File: config.mk
export PLATFORM = asap7
export DESIGN_NAME = mem_copy_engine
export DESIGN_NICKNAME = d
export VERILOG_FILES = /design/src/rtl/mem_copy_engine.sv
export SDC_FILE = /design/constraint.sdc
export NUM_CORES = 1
export LEC_CHECK = 0
export ABC_AREA = 1
export BUFFER_PORTS_ARGS = -buffer_cell BUFx2_ASAP7_75t_R
export CAP_MARGIN = 20
export CORE_MARGIN = 1
export CORE_UTILIZATION = 40
export CORNER = WC
export DETAILED_ROUTE_END_ITERATION = 8
export SLEW_MARGIN = 10
export SYNTH_ARGS = -nofsm -noshare
export SYNTH_HDL_FRONTEND = slang
export SYNTH_SLANG_ARGS = --single-unit
File: constraint.sdc
# times in ps, capacitances in fF
create_clock -name clk -period 730 [get_ports clk]
set_input_delay 146 -clock clk [delete_from_list [all_inputs] [get_ports clk]]
set_output_delay 146 -clock clk [all_outputs]
set_load 2 [all_outputs]
File: src/rtl/mem_copy_engine.sv
// Block-move engine: copies `length` words src->dst, one READ then one WRITE cycle per word.
// Optional running checksum output enabled by defining MEM_COPY_CHECKSUM_EN.
module mem_copy_engine #(
  parameter int ADDR_W = 16,
  parameter int DATA_W = 16
) (
  input  logic              clk,
  input  logic              rst_n,
  input  logic              start,
  input  logic [ADDR_W-1:0] src_base,
  input  logic [ADDR_W-1:0] dst_base,
  input  logic [ADDR_W-1:0] length,
  input  logic [DATA_W-1:0] readData,
  output logic [ADDR_W-1:0] address,
  output logic [DATA_W-1:0] mem_write_data,
  output logic              mem_write_en,
  output logic              busy,
  output logic              done,
  output logic [ADDR_W-1:0] words_copied
`ifdef MEM_COPY_CHECKSUM_EN
  ,
  output logic [DATA_W-1:0] checksum
`endif
);

  typedef enum logic [1:0] {IDLE, READ, WRITE, DONE} state_t;

  state_t            state, state_n;
  logic [ADDR_W-1:0] src_ptr, src_ptr_n;
  logic [ADDR_W-1:0] dst_ptr, dst_ptr_n;
  logic [ADDR_W-1:0] remaining, remaining_n;
  logic [ADDR_W-1:0] words_n;
  logic [ADDR_W-1:0] address_n;
  logic [DATA_W-1:0] wdata_n;
  logic              wen_n;

  // mem_write_data doubles as the read buffer: it is loaded at the end of READ
  // and presented unchanged throughout the following WRITE cycle.
  always_comb begin
    state_n     = state;
    src_ptr_n   = src_ptr;
    dst_ptr_n   = dst_ptr;
    remaining_n = remaining;
    words_n     = words_copied;
    address_n   = address;
    wdata_n     = mem_write_data;
    wen_n       = 1'b0;
    case (state)
      IDLE: begin
        if (start) begin
          words_n = '0;
          if (length != '0) begin
            src_ptr_n   = src_base;
            dst_ptr_n   = dst_base;
            remaining_n = length;
            address_n   = src_base;
            state_n     = READ;
          end else begin
            state_n = DONE;
          end
        end
      end
      READ: begin
        wdata_n   = readData;
        address_n = dst_ptr;
        wen_n     = 1'b1;
        state_n   = WRITE;
      end
      WRITE: begin
        src_ptr_n   = src_ptr + ADDR_W'(1);
        dst_ptr_n   = dst_ptr + ADDR_W'(1);
        remaining_n = remaining - ADDR_W'(1);
        words_n     = words_copied + ADDR_W'(1);
        if (remaining == ADDR_W'(1)) begin
          state_n = DONE;
        end else begin
          address_n = src_ptr + ADDR_W'(1);
          state_n   = READ;
        end
      end
      DONE: begin
        state_n = IDLE;
      end
      default: state_n = IDLE;
    endcase
  end

  always_ff @(posedge clk) begin
    if (!rst_n) begin
      state          <= IDLE;
      src_ptr        <= '0;
      dst_ptr        <= '0;
      remaining      <= '0;
      words_copied   <= '0;
      address        <= '0;
      mem_write_data <= '0;
      mem_write_en   <= 1'b0;
    end else begin
      state          <= state_n;
      src_ptr        <= src_ptr_n;
      dst_ptr        <= dst_ptr_n;
      remaining      <= remaining_n;
      words_copied   <= words_n;
      address        <= address_n;
      mem_write_data <= wdata_n;
      mem_write_en   <= wen_n;
    end
  end

  assign busy = (state == READ) || (state == WRITE);
  assign done = (state == DONE);

`ifdef MEM_COPY_CHECKSUM_EN
  always_ff @(posedge clk) begin
    if (!rst_n) begin
      checksum <= '0;
    end else if (state == IDLE && start) begin
      checksum <= '0;
    end else if (state == WRITE) begin
      checksum <= checksum + mem_write_data;
    end
  end
`endif

endmodule
File: asap7_excerpts/config.mk
# From asap7/config.mk (excerpt)
# A value set with ?= is a default, which the design's own settings replace.
export DONT_USE_CELLS          = *x1p*_ASAP7* *xp*_ASAP7*
export DONT_USE_CELLS          += SDF* ICG*
export MIN_ROUTING_LAYER       ?= M2
export MIN_CLK_ROUTING_LAYER   ?= M4
export MAX_ROUTING_LAYER       ?= M7
File: asap7_excerpts/tech.lef
# From asap7/lef/asap7_tech_1x_201209.lef (excerpt)
LAYER M1
  TYPE ROUTING ;
  DIRECTION VERTICAL ;
  PITCH 0.036 ;
  WIDTH 0.018 ;
END M1
LAYER M2
  TYPE ROUTING ;
  DIRECTION HORIZONTAL ;
  WIDTH 0.018 ;
  PITCH 0.045 0.036 ;
END M2
LAYER M3
  TYPE ROUTING ;
  DIRECTION VERTICAL ;
  PITCH 0.036 ;
  WIDTH 0.018 ;
END M3
LAYER M4
  TYPE ROUTING ;
  DIRECTION HORIZONTAL ;
  PITCH 0.048 ;
  WIDTH 0.024 ;
END M4
LAYER M5
  TYPE ROUTING ;
  DIRECTION VERTICAL ;
  PITCH 0.048 ;
  WIDTH 0.024 ;
END M5
LAYER M6
  TYPE ROUTING ;
  DIRECTION HORIZONTAL ;
  PITCH 0.064 ;
  WIDTH 0.032 ;
END M6
LAYER M7
  TYPE ROUTING ;
  DIRECTION VERTICAL ;
  PITCH 0.064 ;
  WIDTH 0.032 ;
  TYPE ROUTING ;
  DIRECTION VERTICAL ;
END M7
# From asap7/lef/asap7sc7p5t_28_R_1x_220121a.lef (excerpt)
SITE asap7sc7p5t
  CLASS CORE ;
  SIZE 0.054 BY 0.270 ;
END asap7sc7p5t
File: asap7_excerpts/setRC.tcl
# From asap7/setRC.tcl (excerpt)
# kohm/um and fF/um, for estimates until the routed wires are extracted.
set_layer_rc -layer M2 -resistance 4.62311E-02 -capacitance 1.84542E-01
set_layer_rc -layer M3 -resistance 3.63251E-02 -capacitance 1.53955E-01
set_layer_rc -layer M4 -resistance 2.03083E-02 -capacitance 1.89434E-01
set_layer_rc -layer M5 -resistance 1.93005E-02 -capacitance 1.71593E-01
set_layer_rc -layer M6 -resistance 1.18619E-02 -capacitance 1.76146E-01
set_layer_rc -layer M7 -resistance 1.25311E-02 -capacitance 1.47030E-01
set_wire_rc -signal -resistance 3.23151E-02 -capacitance 1.73323E-01
set_wire_rc -clock -resistance 5.13971E-02 -capacitance 1.44549E-01
File: asap7_excerpts/cells.lib
/* Parts of the Liberty data used for synthesis and timing (excerpt, values as in the source). It
   holds, for a selection of cell families, the type with the most total area after synthesis of the
   first run. It also covers part of the worst setup path after synthesis of the first run. Some of
   that path's arcs have their delay table, in full. The other tables are samples, cut to their
   first index points. All files have the units and conditions of the first. Everything else is left
   out. */
/* asap7/lib/NLDM/asap7sc7p5t_AO_RVT_SS_nldm_211120.lib.gz */
library (asap7sc7p5t_AO_RVT_SS_nldm_211120) {
  delay_model : table_lookup;
  capacitive_load_unit (1,ff);
  leakage_power_unit : "1pW";
  time_unit : "1ps";
  voltage_unit : "1V";
  nom_temperature : 100;
  nom_voltage : 0.63;
  operating_conditions (PVT_0P63V_100C) {
    process : 1;
    temperature : 100;
    voltage : 0.63;
  }
  lu_table_template (delay_template_7x7_x1) {
    variable_1 : input_net_transition;
    variable_2 : total_output_net_capacitance;
  }
  power_lut_template (power_template_7x7_x1) {
    variable_1 : input_transition_time;
    variable_2 : total_output_net_capacitance;
  }
  cell (AOI21x1_ASAP7_75t_R) {
    area : 0.11664;
    leakage_power () {
      value : 1808.77;
    }
    pin (Y) {
      direction : output;
      function : "(!A1 * !B) + (!A2 * !B)";
      max_capacitance : 23.04;
      timing () {
        related_pin : "A2";
        timing_sense : negative_unate;
        timing_type : combinational;
        cell_rise (delay_template_7x7_x1) {
          index_1 ("5, 10, 20, 40, 80, 160, 320");
          index_2 ("0.36, 0.72, 1.44, 2.88, 5.76, 11.52, 23.04");
          values ( \
            "12.5109, 14.838, 19.4455, 28.5967, 46.8341, 83.2848, 156.095", \
            "13.9075, 16.2542, 20.8773, 30.0598, 48.3105, 84.7338, 157.555", \
            "16.424, 18.8221, 23.4439, 32.6812, 50.951, 87.3792, 160.26", \
            "19.9613, 22.8421, 28.1972, 37.7186, 55.9967, 92.5412, 165.263", \
            "24.6821, 28.2825, 34.9589, 46.445, 66.3129, 102.806, 175.137", \
            "30.551, 35.4307, 43.721, 58.2718, 82.5245, 122.307, 196.061", \
            "38.846, 44.9548, 55.9164, 74.4732, 104.993, 154.73, 236.706" \
          );
        }
      }
      internal_power () {
        related_pin : "B";
        when : "(!A1 * !A2)";
        rise_power (power_template_7x7_x1) {
          index_1 ("5, 10, 20");
          index_2 ("0.36, 0.72, 1.44");
          values ( \
            "0.200652, 0.203109, 0.205499", \
            "0.197194, 0.198497, 0.201879", \
            "0.193203, 0.194486, 0.19598" \
          );
        }
      }
    }
    pin (A1) {
      direction : input;
      capacitance : 1.02945;
    }
    pin (A2) {
      direction : input;
      capacitance : 0.885352;
    }
    pin (B) {
      direction : input;
      capacitance : 1.06635;
    }
  }
}
/* asap7/lib/NLDM/asap7sc7p5t_INVBUF_RVT_SS_nldm_220122.lib.gz */
library (asap7sc7p5t_INVBUF_RVT_SS_nldm_211120) {
  lu_table_template (delay_template_7x7_x1) {
    variable_1 : input_net_transition;
    variable_2 : total_output_net_capacitance;
  }
  cell (INVx1_ASAP7_75t_R) {
    area : 0.04374;
    pin (Y) {
      direction : output;
      function : "!A";
      max_capacitance : 46.08;
      timing () {
        related_pin : "A";
        timing_sense : negative_unate;
        timing_type : combinational;
        cell_fall (delay_template_7x7_x1) {
          index_1 ("5, 10, 20, 40, 80, 160, 320");
          index_2 ("0.72, 1.44, 2.88, 5.76, 11.52, 23.04, 46.08");
          values ( \
            "8.10077, 11.6397, 18.61, 32.5206, 60.4052, 116.053, 227.272", \
            "10.0385, 13.475, 20.5114, 34.4091, 62.2385, 117.783, 229.035", \
            "13.3213, 17.2632, 24.2587, 38.2193, 66.037, 121.527, 232.688", \
            "17.9629, 23.5335, 31.9242, 45.8725, 73.6283, 129.002, 240.03", \
            "24.2246, 32.2549, 44.0278, 61.344, 89.3587, 144.255, 254.776", \
            "32.7812, 43.8698, 60.0924, 84.6722, 119.795, 176.055, 286.655", \
            "43.8774, 59.4999, 82.2933, 116.631, 166.354, 236.966, 349.355" \
          );
        }
      }
    }
    pin (A) {
      direction : input;
      capacitance : 0.578766;
    }
  }
}
/* asap7/lib/NLDM/asap7sc7p5t_SEQ_RVT_SS_nldm_220123.lib */
library (asap7sc7p5t_SEQ_RVT_SS_nldm_220123) {
  power_lut_template (passive_power_template_7x1) {
    variable_1 : input_transition_time;
  }
  cell (DFFHQNx1_ASAP7_75t_R) {
    area : 0.2916;
    leakage_power () {
      value : 3148.24;
    }
    pin (QN) {
      direction : output;
      function : "IQN";
      max_capacitance : 46.08;
    }
    pin (CLK) {
      direction : input;
      capacitance : 0.446638;
      internal_power () {
        when : "(!D * !QN)";
        fall_power (passive_power_template_7x1) {
          index_1 ("5, 10");
          values ( \
            "0.451302, 0.449199" \
          );
        }
      }
    }
    pin (D) {
      direction : input;
      capacitance : 0.524726;
    }
    ff (IQN,IQNN) {
      clocked_on : "CLK";
      next_state : "!D";
    }
  }
}
/* asap7/lib/NLDM/asap7sc7p5t_SIMPLE_RVT_SS_nldm_211120.lib.gz */
library (asap7sc7p5t_SIMPLE_RVT_SS_nldm_211120) {
  lu_table_template (delay_template_7x7_x1) {
    variable_1 : input_net_transition;
    variable_2 : total_output_net_capacitance;
  }
  cell (NOR2x1_ASAP7_75t_R) {
    area : 0.08748;
    leakage_power () {
      value : 1352.53;
    }
    pin (Y) {
      direction : output;
      function : "(!A * !B)";
      max_capacitance : 46.08;
      timing () {
        related_pin : "B";
        timing_sense : negative_unate;
        timing_type : combinational;
        cell_rise (delay_template_7x7_x1) {
          index_1 ("5, 10, 20, 40, 80, 160, 320");
          index_2 ("0.72, 1.44, 2.88, 5.76, 11.52, 23.04, 46.08");
          values ( \
            "12.1889, 16.9342, 26.1668, 44.5129, 81.1016, 154.208, 300.317", \
            "13.4956, 18.2622, 27.5688, 45.9378, 82.7083, 155.675, 301.895", \
            "16.5138, 21.2471, 30.6211, 48.9933, 85.4895, 158.619, 304.702", \
            "20.4932, 26.8619, 36.9603, 55.316, 91.9271, 164.929, 310.919", \
            "25.4163, 33.7926, 47.462, 68.3238, 104.858, 177.894, 323.032", \
            "30.898, 42.3245, 60.5409, 88.2329, 130.883, 203.894, 349.498", \
            "36.5327, 51.5052, 75.9461, 112.316, 169.817, 256.109, 400.973" \
          );
        }
      }
    }
    pin (A) {
      direction : input;
      capacitance : 0.940205;
    }
    pin (B) {
      direction : input;
      capacitance : 0.955654;
    }
  }
}
After elaboration in Yosys (flattened, before gate mapping)
Cells that the tools add are included. W data, S select, Z words.

Bits in registers: 99. Latch bits: 0. Memory bits (writable): 0. Bits in read-only memories: 0. Bits of input ports: 67. Output and inout port bits: 51. Logic and storage cells: 45. Memories: 0.

$add $sub $neg: 4. $mul: 0. Div/mod/pow operators: 0. Order comparisons: 0. Eq/ne operators: 7. Shifts and indexed selects: 0. Muxes and demuxes: 18. Bitwise gates (word level): 0. Reductions and logical operators: 8.

Operators by type and width (count): $mux W16 (8); $pmux W16 S2 (4); $add A16 B1 Y16 const B (3); $pmux W16 S3 (1); $eq A16 B1 Y1 const B (1); $reduce_bool A16 Y1 (1); $sub A16 B1 Y16 const B (1); $pmux W2 S4 (1); $mux W2 (3); $ne A2 B2 Y1 const B (3); $eq A2 B2 Y1 const B (2); $reduce_and A4 Y1 (1); $reduce_and A3 Y1 (1); $reduce_bool A3 Y1 (1); $eq A2 B1 Y1 const B (1); $logic_not A2 Y1 (1); $reduce_and A2 Y1 (1); $reduce_bool A2 Y1 (1); $logic_or A1 B1 Y1 (1); $mux W1 (1).

Depth between registers and ports, before layout
Gate-level depths: netlist of the first run.

Word-level depth: 4. Mapped depth: 9.

Worst setup path after synthesis of the first run
Ideal clock, no wire load.

Kind: input to register. Start point: input port start. End point: register dst_ptr[13]. Library setup time: 29.9 ps. Data arrival time: 409.4 ps. Data required time: 700.1 ps. Slack: 290.7 ps. Stages on the path: 9. Path buffers: 2. Cell sequence: INVx1 > AO21x1 > BUFx3 > INVx4 > OAI21x1 > BUFx3 > NOR2x1 > OAI21x1 > AOI21x1.

Word-level cells in the longest chain between the ends: 2.

Ends and longest elaborated chain: start, declared (line 9) `input logic start,`; $ne A2 B2 Y1 (no source line); $reduce_and A3 Y1 (no source line); end signal, assigned (line 101) `dst_ptr <= dst_ptr_n;`; end, declared (line 30) `logic [ADDR_W-1:0] dst_ptr, dst_ptr_n;`.

No other way between the ends. A chain may end at the register's enable or synchronous reset.

Worst setup path in the final report of the first run
Start point: register state[0]. End point: output port busy.

Word-level cells in the longest chain between the ends: 2. Elaborated cells on any way between the ends: 3. Classes of those cells: 2 x eq/ne; 1 x reduce/logical.

Ends and longest elaborated chain: start, declared (line 28) `state_t state, state_n;`; start signal, assigned (line 99) `state <= state_n;`; $eq A2 B1 Y1 or $eq A2 B2 Y1 (tied branches) (line 110) `assign busy = (state == READ) || (state == WRITE);`; $logic_or A1 B1 Y1 * (line 110); end, declared (line 17) `output logic busy,`.

Mark *: on every way between the ends. The rest lies on a longest branch, timed or not.

Cells and area after synthesis of the first run, for the excerpt's cell types
Cells by type: DFFHQNx1 (count 99, area of all instances 28.868 µm²); AOI21x1 (count 90, area of all instances 10.498 µm²); NOR2x1 (count 102, area of all instances 8.923 µm²); INVx1 (count 102, area of all instances 4.461 µm²); other types (30) (count 445, area of all instances 44.556 µm²); all cells (count 838, area of all instances 97.307 µm²).

Cell delays on the worst setup path before layout of the first run
Ideal clock, no wire load.

Kind: input to register. Arrival at the input port: 146.0 ps.

Arcs: INVx1 (arc A to Y, transitions rise to fall, input slew 0.0 ps, load capacitance 1.06 fF, arc delay 7.9 ps); AO21x1 (arc A1 to Y, transitions fall to fall, input slew 12.5 ps, load capacitance 0.59 fF, arc delay 30.9 ps); BUFx3 (arc A to Y, transitions fall to fall, input slew 16.1 ps, load capacitance 6.00 fF, arc delay 38.1 ps); INVx4 (arc A to Y, transitions fall to rise, input slew 27.2 ps, load capacitance 5.67 fF, arc delay 21.7 ps); OAI21x1 (arc B to Y, transitions rise to fall, input slew 26.8 ps, load capacitance 6.82 fF, arc delay 45.7 ps); BUFx3 (arc A to Y, transitions fall to fall, input slew 71.8 ps, load capacitance 7.71 fF, arc delay 58.4 ps); NOR2x1 (arc B to Y, transitions fall to rise, input slew 34.3 ps, load capacitance 1.17 fF, arc delay 23.0 ps); OAI21x1 (arc B to Y, transitions rise to fall, input slew 29.4 ps, load capacitance 0.88 fF, arc delay 19.5 ps); AOI21x1 (arc A2 to Y, transitions fall to rise, input slew 23.8 ps, load capacitance 0.52 fF, arc delay 18.2 ps).

Data arrival time: 409.4 ps. Data required time: 700.1 ps. Slack: 290.7 ps.

==> run summary, run 1 <==
Final Max Tran Viols: 0
Critical path required time: 584 ps
Tcrit/Tclk final: 88.4%
Remaining Overflow, GRT: 0
Pin count of the biggest net entering global routing: 51
Post-layout util: 45.5%
Status: complete, no violations
CP Launch Type: flip-flop
Sw Share: 33.7%
Sequential area share after synthesis: 29.7%
VDD IR max: 1.41 mV
Antenna-violating nets left: 0
Clock latency on the worst-skew pair: 103 ps
Vias/cell: 6.83
I/O Buffers: 117
Num rows: 57
DRT Pass-1 Iters: 3
Area added between synthesis and finish: 12.0%
Setup repair after global routing missed its margin: false
Placed cell count: 1035
Post-cts hold buffer count: 0
WL M2: 889 um
Int Pwr: 0.205 mW
Pre-CTS setup slack: 196 ps
Slew headroom: 20.6%
All-Layer GR Usage: 8.64%
First-pass GRT wire length: 3410 um
TritonCTS clock tree: built
Synth Warn #: 1
Die Wd: 17.6 um
Worst Max-Slew Pin Slew: 254 ps
Comb pwr share: 26.5%
Min-delay src: readData[9]
Fin Setup TNS: 0 ps
Clock-pin slew of the registers on the worst-case setup and hold paths: 51 ps
M3 wire length: 1060 um
RR Startpoint: state[0]
Worst Setup SP: state[0]
Synth Net Count: 905
CP arrival: 500 ps
Setup slack after layout: 84.5 ps
Root Buffer: BUFx4
Fmax: 1550 MHz
CTS buffer count: 9
DRC: 0
Sinks on Clock Net: 99
Non-Filler Instances: 1051
Routability congestion estimate: 0.560
Post-CTS Setup Inserts: 0
Nets: 999
Syn Inst Count: 838
Via count: 7174
CTS resizes: 0
Top sig layer: M5
Mapped Area: 97.3 um^2
Worst Skew: 9.41 ps
Total Routed Length: 2160 um
Sequential power share: 47.0%
Vias in the first global route: 6758
# fillers: 1385
Final setup viols: 0
Starting Density: 40.7%
Crit path max fanout: 16
M4 Routed Length: 140 um
Setup Crit Path Kind: reg -> out
Antenna cell count: 0
Core area: 239 um^2
Crit path time final: 645 ps
Fraction of layout cells with a size suffix above 1: 27.1%
FF+latch count, synth: 99
Syn Area/Cell: 0.116 um^2
Die H: 17.6 um
Clock power share: 26.5%
Unique masters post-synth: 34
Pwr Density: 2860 mW/mm^2
IO Pins: 118
Die area: 310 um^2
DR WL/cell: 2.05 um
Hold crit path type: in -> reg
H-tree depth: 3
Most frequent cells in the layout: BUFx2, NOR2x1, INVx1
Leakage: 1230 nW
Clk buf depth: 2
Critical Path End Type: output port
Sw power: 0.105 mW
Detailed placement HPWL: 1590 um
Final hold vios: 0
Most common cell after layout, fill and taps aside: BUFx2
Max Cap Viol: 0
First DRT Iteration DRCs: 117
==> logic make-up (layout without fill, tap and decap cells) <==
| family | after synthesis | count (layout) | synth area share (%) |
|---|---|---|---|
| and+or+nand+nor | 280 | 280 | 26.8 |
| buffers and inverters | 147 | 246 | 8.35 |
| DFF | 99 | 99 | 29.7 |
| xor gates and xnor gates | 9 | 9 | 1.48 |
| AOI/OAI and AO/OA | 303 | 303 | 33.7 |
==> routing by layer <==
metal / vias up / GRT usage [%]
M7: - / 0
M6: 0 / 0
M5: 0 / 2.26
M4: 75 / 2.43
M3: 280 / 17.4
M2: 3889 / 20.0
M1: 2930 / -
==> path summary, 6_finish.rpt <==
path / depth (start not counted) / to / slack [ps]
worst min register to register: 1 / remaining[7] / 79
worst max register to register: 8 / remaining[11] / 186
worst max-delay path: 5 / busy / 85
worst min-delay path: 2 / mem_write_data[9] / 72
==> worst max-delay path, cell delays in order (launching register included) <==
cell and delay (ps):
DFFHQNx1 144, INVx1 52, NOR2x1 39, NOR2x2 75, INVx1 41, BUFx2 44
==> stage by stage <==
| step | total power, mW | hold WS, ps | instance area [um^2] |
|---|---|---|---|
| CTS | 0.313 | 66.8 | 109 |
| detailed placement | 0.235 | 79.1 | 107 |
| floorplan | 0.218 | 75.7 | 97.3 |
| global route | 0.322 | 61.5 | 109 |
| global placement | 0.234 | 78.8 | 107 |
| finish | 0.311 | 71.9 | 109 |
==> area by class of cell <==
type                       count  area [um^2]  area share, %
clock inverter                 6         1.02          0.936
tap                          114         3.32           3.05
multi-input combinational    592         60.3           55.3
sequential                    99         28.9           26.5
inverter                     104         4.64           4.25
timing repair buffer         126         9.48           8.69
clock buffer                  10         1.36           1.24
==> power by group through the flow <==
stage / Clock, mW / Sequential (mW) / Combinational (mW)
floorplan: 0 / 0.150 / 0.0676
global route: 0.0878 / 0.147 / 0.0873
global placement: 0 / 0.152 / 0.0827
detailed placement: 0 / 0.152 / 0.0830
CTS: 0.0838 / 0.146 / 0.0832
finish: 0.0825 / 0.146 / 0.0826
==> registers in the layout (all words and copies together) (netlist names) <==
register	count
dst_ptr	16
words_copied	16
state	2
src_ptr	16
remaining	16
address	16
mem_write_data	16
mem_write_en	1
==> Yosys cell counts, drive strengths merged <==
| cell type | n | area share (%) |
|---|---|---|
| AO22 | 1 | 0.13 |
| AND2 | 30 | 2.8 |
| OA211 | 2 | 0.24 |
| XNOR2 | 1 | 0.16 |
| BUF | 43 | 3.6 |
| OA22 | 1 | 0.15 |
| INV | 104 | 4.7 |
| NOR3 | 3 | 0.49 |
| AOI22 | 16 | 2.4 |
| NAND2 | 100 | 9.1 |
| OAI22 | 3 | 0.45 |
| NAND3 | 12 | 2.1 |
| OR3 | 4 | 0.36 |
| AOI221 | 1 | 0.21 |
| AO32 | 1 | 0.12 |
| AO21 | 85 | 7.6 |
| OR2 | 8 | 0.72 |
| AND4 | 3 | 0.31 |
| OAI21 | 48 | 5.8 |
| DFFHQN | 99 | 30 |
| AOI211 | 1 | 0.18 |
| NOR2 | 104 | 9.5 |
| OA21 | 54 | 5.7 |
| AOI21 | 90 | 11 |
| XOR2 | 8 | 1.3 |
| AND3 | 16 | 1.4 |
(Power assumes the default switching activity.)
==> inputs of run 2 (changes only) <==
==> constraint.sdc (replaced) <==
# times in ps, capacitances in fF
create_clock -name clk -period 840 [get_ports clk]
set_input_delay 168 -clock clk [delete_from_list [all_inputs] [get_ports clk]]
set_output_delay 168 -clock clk [all_outputs]
set_load 2 [all_outputs]
==> run 2 against run 1 <==
Wire length decreased by 1.3%. Sequential power decreased by 13%. Critical endpoint is now address[3]. Clock-buffer cell count unchanged. Cell count unchanged. Worst setup slack improved by 81 ps.
==> run summary, run 2 (same netlist as run 1, synthesis figures left out) <==
Status: complete, no violations
Design Area, Final: 109 um^2 (about the same)
Total power: 0.265 mW (-15%)
Slew headroom: 20.3% (-0.29 points)
H-tree depth: 3 (unchanged)
Vias in the first global route: 6839 (+1.2%)
Critical Path End Type: flip-flop
Area added between synthesis and finish: 11.9% (about the same)
Most common cell after layout, fill and taps aside: BUFx2
CTS buffer count: 9 (unchanged)
Worst path max stage delay: 161 ps (+17 ps)
Routability congestion estimate: 0.574 (+2.6%)
DR WL/cell: 2.03 um (-1.3%)
Most common cell on crit path: NAND2x1
Worst Skew: 7.39 ps (-2.02 ps)
Setup Crit Path Kind: reg -> reg
# fillers: 1360 (-1.8%)
Total Routed Length: 2130 um (-1.3%)
Hold crit path type: reg -> reg
Antenna-violating nets left: 0 (unchanged)
Vias/cell: 6.82 (about the same)
DRC: 0 (unchanged)
CTS resizes: 0 (unchanged)
All-Layer GR Usage: 8.51% (-0.13 points)
Worst Max-Slew Pin Slew: 255 ps (+0.923 ps)
Crit path max fanout: 30 (+14)
Final hold vios: 0 (unchanged)
Setup repair after global routing missed its margin: false
Most frequent cells in the layout: BUFx2, NOR2x1, INVx1
Slowest-stage cell, CP: INVx1
Top sig layer: M5
Antenna cell count: 0 (unchanged)
Post-CTS Setup Inserts: 0 (unchanged)
Pin count of the biggest net entering global routing: 64 (+25%)
Crit path time final: 674 ps
Via count: 7173 (-0.014%)
Post-layout util: 45.5% (about the same)
I/O Buffers: 117 (unchanged)
IO Pins: 118 (unchanged)
Pwr Density: 2430 mW/mm^2 (-15%)
Detailed placement HPWL: 1590 um (about the same)
Num rows: 57 (unchanged)
Clock latency on the worst-skew pair: 100 ps (-3 ps)
Remaining Overflow, GRT: 0 (unchanged)
Fin Setup TNS: 0 ps (unchanged)
Tcrit/Tclk final: 80.3%
WL M2: 879 um (-1.1%)
CP Cell Sequence: INVx2 -> NOR2x1 -> BUFx2 -> INVx1 -> OA22x2 -> NAND2x1 -> NAND2x1 -> AOI21x1
Sinks on Clock Net: 99 (unchanged)
Die Wd: 17.6 um (unchanged)
Fmax: 1480 MHz
CP arrival: 752 ps (+252 ps)
DRT Pass-1 Iters: 4 (+1)
Final setup viols: 0 (unchanged)
First DRT Iteration DRCs: 93 (-21%)
Die area: 310 um^2 (unchanged)
Final Max Tran Viols: 0 (unchanged)
First-pass GRT wire length: 3360 um (-1.4%)
Core area: 239 um^2 (unchanged)
Starting Density: 40.7% (unchanged)
Critical path required time: 918 ps (+334 ps)
Max Cap Viol: 0 (unchanged)
M4 Routed Length: 174 um (+24%)
Fraction of layout cells with a size suffix above 1: 27.1% (unchanged)
Post-cts hold buffer count: 0 (unchanged)
Clock-pin slew of the registers on the worst-case setup and hold paths: 49 ps (-3 ps)
TritonCTS clock tree: built
Die H: 17.6 um (unchanged)
Placed cell area: 107 um^2 (about the same)
Clk buf depth: 2 (unchanged)
VDD IR max: 0.764 mV (-46%)
Nets: 999 (unchanged)
Leakage: 1220 nW (-0.73%)
Root Buffer: BUFx4
M3 wire length: 992 um (-6.2%)
CP Launch Type: flip-flop
==> run 2: critical path: cells and delay by family (launching register included) <==
kind / cells / cell delay, ps
AO/OA/AOI/OAI: 2 / 103
flip-flops: 1 / 126
AND/OR/NAND/NOR: 3 / 76
buffers and inverters: 3 / 334
==> run 2: stage by stage <==
stage          worst slack [ps]  hold slack (ps)  instances
5_1_grt                     130             80.5       1051
3_5_place_dp                176             79.0       1035
6_report                    166             77.9       1051
2_1_floorplan               379             75.7        838
3_3_place_gp                183             78.5       1035
4_1_cts                     161             79.0       1051
==> run 2: worst paths after layout <==
kind	start	to	slack [ps]	cells after the start
hold reg to reg	words_copied[6]	words_copied[6]	78	1
setup / recovery	state[1]	address[3]	166	8
setup reg to reg	state[1]	address[3]	166	8
hold / removal	words_copied[6]	words_copied[6]	78	1
==> run 2: area by class of cell <==
class	count	area, um^2	share of cell area (%)
clock buffers	10	1.12	1.03
clock inverters	6	1.28	1.18
inverters	104	4.64	4.26
multi-input cells	592	60.3	55.4
flip-flops and latches	99	28.9	26.5
well taps	114	3.32	3.05
repair buffers	126	9.37	8.61
==> run 2: power breakdown <==
| group | switching [mW] | total, mW | internal (mW) |
|---|---|---|---|
| clock network | 0.0426 | 0.0660 | 0.0234 |
| registers | 0.00761 | 0.127 | 0.119 |
| logic | 0.0405 | 0.0716 | 0.0302 |
==> run 2: layer usage <==
metal  global-route usage, %  vias up
M7                         0        -
M5                      2.50        0
M2                      20.6     3849
M3                      16.2      317
M6                         0        0
M4                      2.35       77
M1                         -     2930
